$ cat config.mk
export PLATFORM = asap7
export DESIGN_NAME = io_input_conditioner
export DESIGN_NICKNAME = d
export VERILOG_FILES = /design/src/rtl/io_pkg.sv /design/src/rtl/io_debounce_bit.sv /design/src/rtl/io_input_conditioner.sv
export SDC_FILE = /design/constraint.sdc
export NUM_CORES = 1
export LEC_CHECK = 0
export ABC_AREA = 0
export BUFFER_PORTS_ARGS = -buffer_cell BUFx2_ASAP7_75t_R
export CORE_AREA = 3 3 31.4 31.6
export CORNER = TC
export CTS_CLUSTER_SIZE = 8
export DETAILED_ROUTE_END_ITERATION = 10
export DIE_AREA = 0 0 34.4 34.6
export PLACE_DENSITY_LB_ADDON = 0.25
export SYNTH_ARGS = -nofsm -noshare
export SYNTH_HDL_FRONTEND = slang
export SYNTH_HIERARCHICAL = 1
export SYNTH_MINIMUM_KEEP_SIZE = 0
export SYNTH_SLANG_ARGS = --single-unit
$ cat constraint.sdc
# times in ps, capacitances in fF
create_clock -name clk -period 790 [get_ports clk]
set_input_delay 39.5 -clock clk [delete_from_list [all_inputs] [get_ports clk]]
set_output_delay 39.5 -clock clk [all_outputs]
set_load 0.5 [all_outputs]
$ cat src/rtl/io_pkg.sv
// Shared constants, vector types and the ms-to-cycles helper for the board I/O front end.
package io_pkg;

    localparam int N_BTN_DEFAULT = 5;
    localparam int N_SW_DEFAULT  = 16;

    typedef logic [N_BTN_DEFAULT-1:0] btn_vec_t;
    typedef logic [N_SW_DEFAULT-1:0]  sw_vec_t;

    // Rounds to the nearest whole cycle and never returns less than one.
    function automatic int cycles_from_ms(real mhz, real ms);
        int c;
        c = int'(mhz * 1000.0 * ms);
        return (c < 1) ? 1 : c;
    endfunction

endpackage

$ cat src/rtl/io_debounce_bit.sv
// One input line: multi-flop synchroniser, stability counter and debounced level.
// chg_o is a registered one-cycle pulse on the same edge level_o changes.
module io_debounce_bit #(
    parameter int SYNC_STAGES = 2,
    parameter int DB_CYCLES   = 1
) (
    input  logic clk,
    input  logic rst,
    input  logic raw_i,
    output logic level_o,
    output logic chg_o
);

    localparam int            CW       = $clog2(DB_CYCLES + 1);
    localparam logic [CW-1:0] CNT_TERM = CW'(DB_CYCLES - 1);

    logic [SYNC_STAGES-1:0] sync_q;
    logic                   sync;
    logic [CW-1:0]          cnt_q;

    assign sync = sync_q[SYNC_STAGES-1];

    always_ff @(posedge clk) begin
        if (rst) begin
            sync_q  <= '0;
            cnt_q   <= '0;
            level_o <= 1'b0;
            chg_o   <= 1'b0;
        end else begin
            sync_q <= {sync_q[SYNC_STAGES-2:0], raw_i};
            chg_o  <= 1'b0;
            // Any sample matching the current level restarts the stability window.
            if (sync == level_o) begin
                cnt_q <= '0;
            end else if (cnt_q == CNT_TERM) begin
                level_o <= sync;
                chg_o   <= 1'b1;
                cnt_q   <= '0;
            end else begin
                cnt_q <= cnt_q + 1'b1;
            end
        end
    end

endmodule

$ cat src/rtl/io_input_conditioner.sv
// Synchronises and debounces board buttons/switches, emitting clean levels and edge pulses.
// Long-press detection is built only when IO_COND_LONGPRESS_EN is defined.
module io_input_conditioner
    import io_pkg::*;
#(
    parameter real CLK_FREQ     = 100.0,
    parameter real DEBOUNCE_MS  = 10.0,
`ifdef IO_COND_LONGPRESS_EN
    parameter real LONGPRESS_MS = 1000.0,
`endif
    parameter int  N_BTN        = N_BTN_DEFAULT,
    parameter int  N_SW         = N_SW_DEFAULT,
    parameter int  SYNC_STAGES  = 2
) (
    input  logic             clk,
    input  logic             rst,
    input  logic [N_BTN-1:0] btn_raw_i,
    input  logic [N_SW-1:0]  sw_raw_i,
    output logic [N_BTN-1:0] btn_o,
    output logic [N_SW-1:0]  sw_o,
    output logic [N_BTN-1:0] btn_rise_o,
    output logic [N_BTN-1:0] btn_fall_o,
    output logic [N_BTN-1:0] btn_long_o,
    output logic             change_o
);

    localparam int DB_CYCLES = cycles_from_ms(CLK_FREQ, DEBOUNCE_MS);

    logic [N_BTN-1:0] btn_chg;
    logic [N_SW-1:0]  sw_chg;

    for (genvar i = 0; i < N_BTN; i++) begin : g_btn
        io_debounce_bit #(.SYNC_STAGES(SYNC_STAGES), .DB_CYCLES(DB_CYCLES)) u_db (
            .clk     (clk),
            .rst     (rst),
            .raw_i   (btn_raw_i[i]),
            .level_o (btn_o[i]),
            .chg_o   (btn_chg[i])
        );
    end

    for (genvar i = 0; i < N_SW; i++) begin : g_sw
        io_debounce_bit #(.SYNC_STAGES(SYNC_STAGES), .DB_CYCLES(DB_CYCLES)) u_db (
            .clk     (clk),
            .rst     (rst),
            .raw_i   (sw_raw_i[i]),
            .level_o (sw_o[i]),
            .chg_o   (sw_chg[i])
        );
    end

    // chg and level are both registered, so the direction is known on the changing edge.
    assign btn_rise_o = btn_chg & btn_o;
    assign btn_fall_o = btn_chg & ~btn_o;
    assign change_o   = |{btn_chg, sw_chg};

`ifdef IO_COND_LONGPRESS_EN
    localparam int            LP_CYCLES = cycles_from_ms(CLK_FREQ, LONGPRESS_MS);
    localparam int            HW        = $clog2(LP_CYCLES + 1);
    localparam logic [HW-1:0] HOLD_TERM = HW'(LP_CYCLES - 1);

    for (genvar i = 0; i < N_BTN; i++) begin : g_long
        logic [HW-1:0] hold_q;
        logic          long_q;

        // Counter parks at its terminal value so each press yields a single pulse.
        always_ff @(posedge clk) begin
            if (rst || !btn_o[i]) begin
                hold_q <= '0;
                long_q <= 1'b0;
            end else if (hold_q != HOLD_TERM) begin
                hold_q <= hold_q + 1'b1;
                long_q <= (hold_q == HOLD_TERM - 1'b1);
            end else begin
                long_q <= 1'b0;
            end
        end

        assign btn_long_o[i] = long_q;
    end
`else
    assign btn_long_o = '0;
`endif

endmodule

==> impl_metrics.yaml <==
setup_path:
  worstSetupPathType: "reg -> reg"
  critical_path.startpoint_type: "register"
  worst_ep_required_time_ps: 878
  reg2regPathDepth: 4
  crit_arrival_ps: 440
  critPathMaxFanout: 21
  endpoint_kind: "register"
timing:
  final.min_clock_period_ps: 352
  timing.final.crit_share: 0.445
  maxSlewViolCount: 0
  worst-slew-pin-transition_ps: 168
  achievable-frequency_ghz: 2.84
  slew_headroom: 0.474
  final.setup_skew_ps: 9.63
  unrepaired_setup_endpoints_after_global_routing: "no"
  finalSetupViolations: 0
  final-hold-violation-count: 0
  post_route_setup_tns_ps: 0
floorplan:
  fp.coreArea_um2: 804
  dieArea_um2: 1190
  num_io_pins: 60
  die_x_um: 34.4
  start_util: 0.446
  floorplan.rows: 105
  die_height_um: 34.6
cts:
  worst_setup_hold_path_clk_slew_ps: 10
  cts_made_buffers: 72
  cts.sink_count: 504
  clock-root-buffer: "BUFx8_ASAP7_75t_R"
  cts_resized: 0
  ctsLongestPathBuffers: 3
  cts_tree: "done"
  post-cts-setup-buffers: 0
  cts.htree.levels: 3
  cts_hold_buffers: 64
  clk-insertion-delay-late_ps: 97
placement:
  routability_cong: 0.553
  placed_cells: 2708
  io_buffer_count: 54
  postPlaceCellArea_um2: 357
  detailedPlacementHpwl_um: 4050
drt:
  wl_m3_um: 2970
  wirelength_um: 6000
  m4_wirelength_um: 356
  wl_per_cell_um: 2.10
  antenna_left: 0
  first_iter_violations: 546
  wirelength_m2_um: 2530
  post_drt_via_cell_ratio: 7.99
  detail_route.first_pass.iterations: 5
  detailroute.via_count: 22800
  drt_drc_violations_left: 0
yosys:
  postSynthAreaPerCell_um2: 0.142
  synth_cell_types: 32
  syn_inst: 2521
  synth_ff_type: "DFFHQNx1_ASAP7_75t_R"
  ys_async_sr_fraction: 0
  synth_seq_area_share: 0.410
  ys_ff_latch: 504
  yosysWarnings: 53
  netlist_area_um2: 359
hold_path:
  hold_path_class: "in -> reg"
  min_delay_path_depth: 3
power_and_ir_drop:
  power_switching_share: 0.196
  cellInternalPower_uw: 1400
  power.static_leakage_uw: 0.354
  pwr-share-clk: 0.541
  power.share.combinational: 0.014
  seq_power_share: 0.445
  power_density_nw_per_um2: 4510
  switching_power_uw: 340
  vdd_ir_drop_max_v: 0.00214
status:
  outcome: "finished, final reports clean"
global_route:
  grt_pass1_vias: 21700
  grt_first_pass_wirelength_um: 10000
  grtUsageTotal: 0.0593
  grt_max_degree: 38
  grt-ovfl-total: 0
final_layout:
  antenna_cells: 0
  drive_gt1_frac: 0.302
  fin_nets: 2606
  stdcell_count: 2850
  area_delta_synth_final_pct: 7.43
  postLayoutCellArea_um2: 385
flow_run:
  cap_violations: 0
[synthesized netlist by cell type (2+ instances only)]
master / count / area [um2]
AND5x1_ASAP7_75t_R: 61 / 7.12
BUFx6f_ASAP7_75t_R: 42 / 6.12
NAND2x1_ASAP7_75t_R: 108 / 9.45
OR2x2_ASAP7_75t_R: 63 / 5.51
INVx1_ASAP7_75t_R: 181 / 7.92
XNOR2x2_ASAP7_75t_R: 22 / 3.53
AOI211x1_ASAP7_75t_R: 21 / 3.67
AND4x2_ASAP7_75t_R: 140 / 16.3
DFFHQNx1_ASAP7_75t_R: 504 / 147
AND3x1_ASAP7_75t_R: 147 / 12.9
AO31x2_ASAP7_75t_R: 41 / 9.56
OAI21x1_ASAP7_75t_R: 185 / 21.6
AND2x2_ASAP7_75t_R: 92 / 8.05
OR5x2_ASAP7_75t_R: 20 / 2.62
OR3x1_ASAP7_75t_R: 171 / 15.0
BUFx3_ASAP7_75t_R: 41 / 3.59
XOR2x2_ASAP7_75t_R: 83 / 13.3
OR5x1_ASAP7_75t_R: 24 / 2.80
OR4x1_ASAP7_75t_R: 90 / 9.19
OR3x2_ASAP7_75t_R: 20 / 2.04
AO21x1_ASAP7_75t_R: 4 / 0.350
NOR2x1_ASAP7_75t_R: 65 / 5.69
OR4x2_ASAP7_75t_R: 20 / 2.33
OR2x4_ASAP7_75t_R: 60 / 7.00
AND4x1_ASAP7_75t_R: 215 / 21.9
OA211x2_ASAP7_75t_R: 2 / 0.233
BUFx2_ASAP7_75t_R: 52 / 3.79
NOR3x1_ASAP7_75t_R: 24 / 3.85
NAND3x2_ASAP7_75t_R: 20 / 5.83
[worst paths after layout]
check,slack (ps),to,startpoint
worst min-delay path,13,g_sw[9].u_db/level_o$_SDFFE_PP0P_,rst
worst max-delay path,438,g_sw[9].u_db/cnt_q[19]$_SDFF_PP0_,g_sw[9].u_db/cnt_q[0]$_SDFF_PP0_
worst max register to register,438,g_sw[9].u_db/cnt_q[19]$_SDFF_PP0_,g_sw[9].u_db/cnt_q[0]$_SDFF_PP0_
worst min register to register,42,g_sw[6].u_db/sync_q[1]$_SDFF_PP0_,g_sw[6].u_db/sync_q[0]$_SDFF_PP0_
[cell usage in the layout (no fill, tap or decap), drive strengths merged]
cell type | netlist | final
AND5 | 61 | 61
NOR2 | 65 | 65
OR3 | 191 | 191
AOI211 | 21 | 21
AND4 | 355 | 355
XNOR2 | 22 | 22
BUF | 135 | 195
INV | 181 | 182
OR2 | 123 | 123
DFFHQN | 504 | 504
XOR2 | 83 | 83
AND3 | 147 | 147
OR5 | 44 | 44
AO31 | 41 | 41
AOI21 | 1 | 1
NAND3 | 20 | 20
NAND2 | 108 | 108
OR4 | 110 | 110
TIELO | 1 | 5
AND2 | 92 | 92
CKINVDC | 0 | 1
OA211 | 2 | 2
OAI21 | 185 | 185
NOR3 | 24 | 24
AO21 | 4 | 4
OA31 | 1 | 1
[power by group through the flow]
stage	sequential, uW	clock [uW]	combinational (uW)
6_report	773	941	23.7
3_5_place_dp	789	0	18.6
2_1_floorplan	789	0	14.5
5_1_grt	772	981	25.1
4_1_cts	773	953	23.9
3_3_place_gp	789	0	18.4
[worst max-delay path, cell delays in order, from the launching register on]
cell	delay (ps)
DFFHQNx1_ASAP7_75t_R	67
OR5x1_ASAP7_75t_R	73
OR2x2_ASAP7_75t_R	40
OR4x1_ASAP7_75t_R	88
OA211x2_ASAP7_75t_R	72
[sequential cells by signal, summed over array words and instances, names as in the netlist]
signal / count
g_sw.u_db/level_o: 16
g_sw.u_db/sync_q: 32
g_btn.u_db/cnt_q: 100
g_sw.u_db/chg_o: 16
g_sw.u_db/cnt_q: 320
g_btn.u_db/sync_q: 10
g_btn.u_db/level_o: 5
g_btn.u_db/chg_o: 5
[stage by stage]
step	utilization	hold slack, ps	worst slack, ps	total power (uW)
detailed placement	0.444	49.2	439	808
global placement	0.444	49.0	446	807
finish	0.479	12.6	438	1740
floorplan	-	35.0	523	803
global route	0.479	5.58	418	1780
CTS	0.479	3.62	423	1750
[cell families (layout without fill, tap and decap cells)]
logic type | count (synthesis) | after routing | synth area share
simple gates | 1340 | 1340 | 0.384
xor+xnor | 105 | 105 | 0.0470
compound gates | 255 | 255 | 0.0997
other cells | 1 | 5 | 0.000122
buf+inv | 316 | 378 | 0.0597
flops | 504 | 504 | 0.410
[per-layer routing]
metal | track usage | share of wire | vias up
M1 | - | - | 9294
M2 | 0.137 | 0.42 | 12500
M3 | 0.122 | 0.49 | 778
M4 | 0.0141 | 0.059 | 152
M5 | 0.0134 | 0.024 | 0
M6 | 0 | 0 | 0
M7 | 0 | 0 | -
[cell type report]
type	count	area (um2)
well taps	263	7.67
fillers	3785	419
clock inverters	2	0.525
multi-input cells	1700	190
clock buffers	76	23.1
inverters	181	7.92
flip-flops and latches	504	147
tie cells	5	0.219
repair buffers	119	8.70
Power figures use the tool's default switching activity.
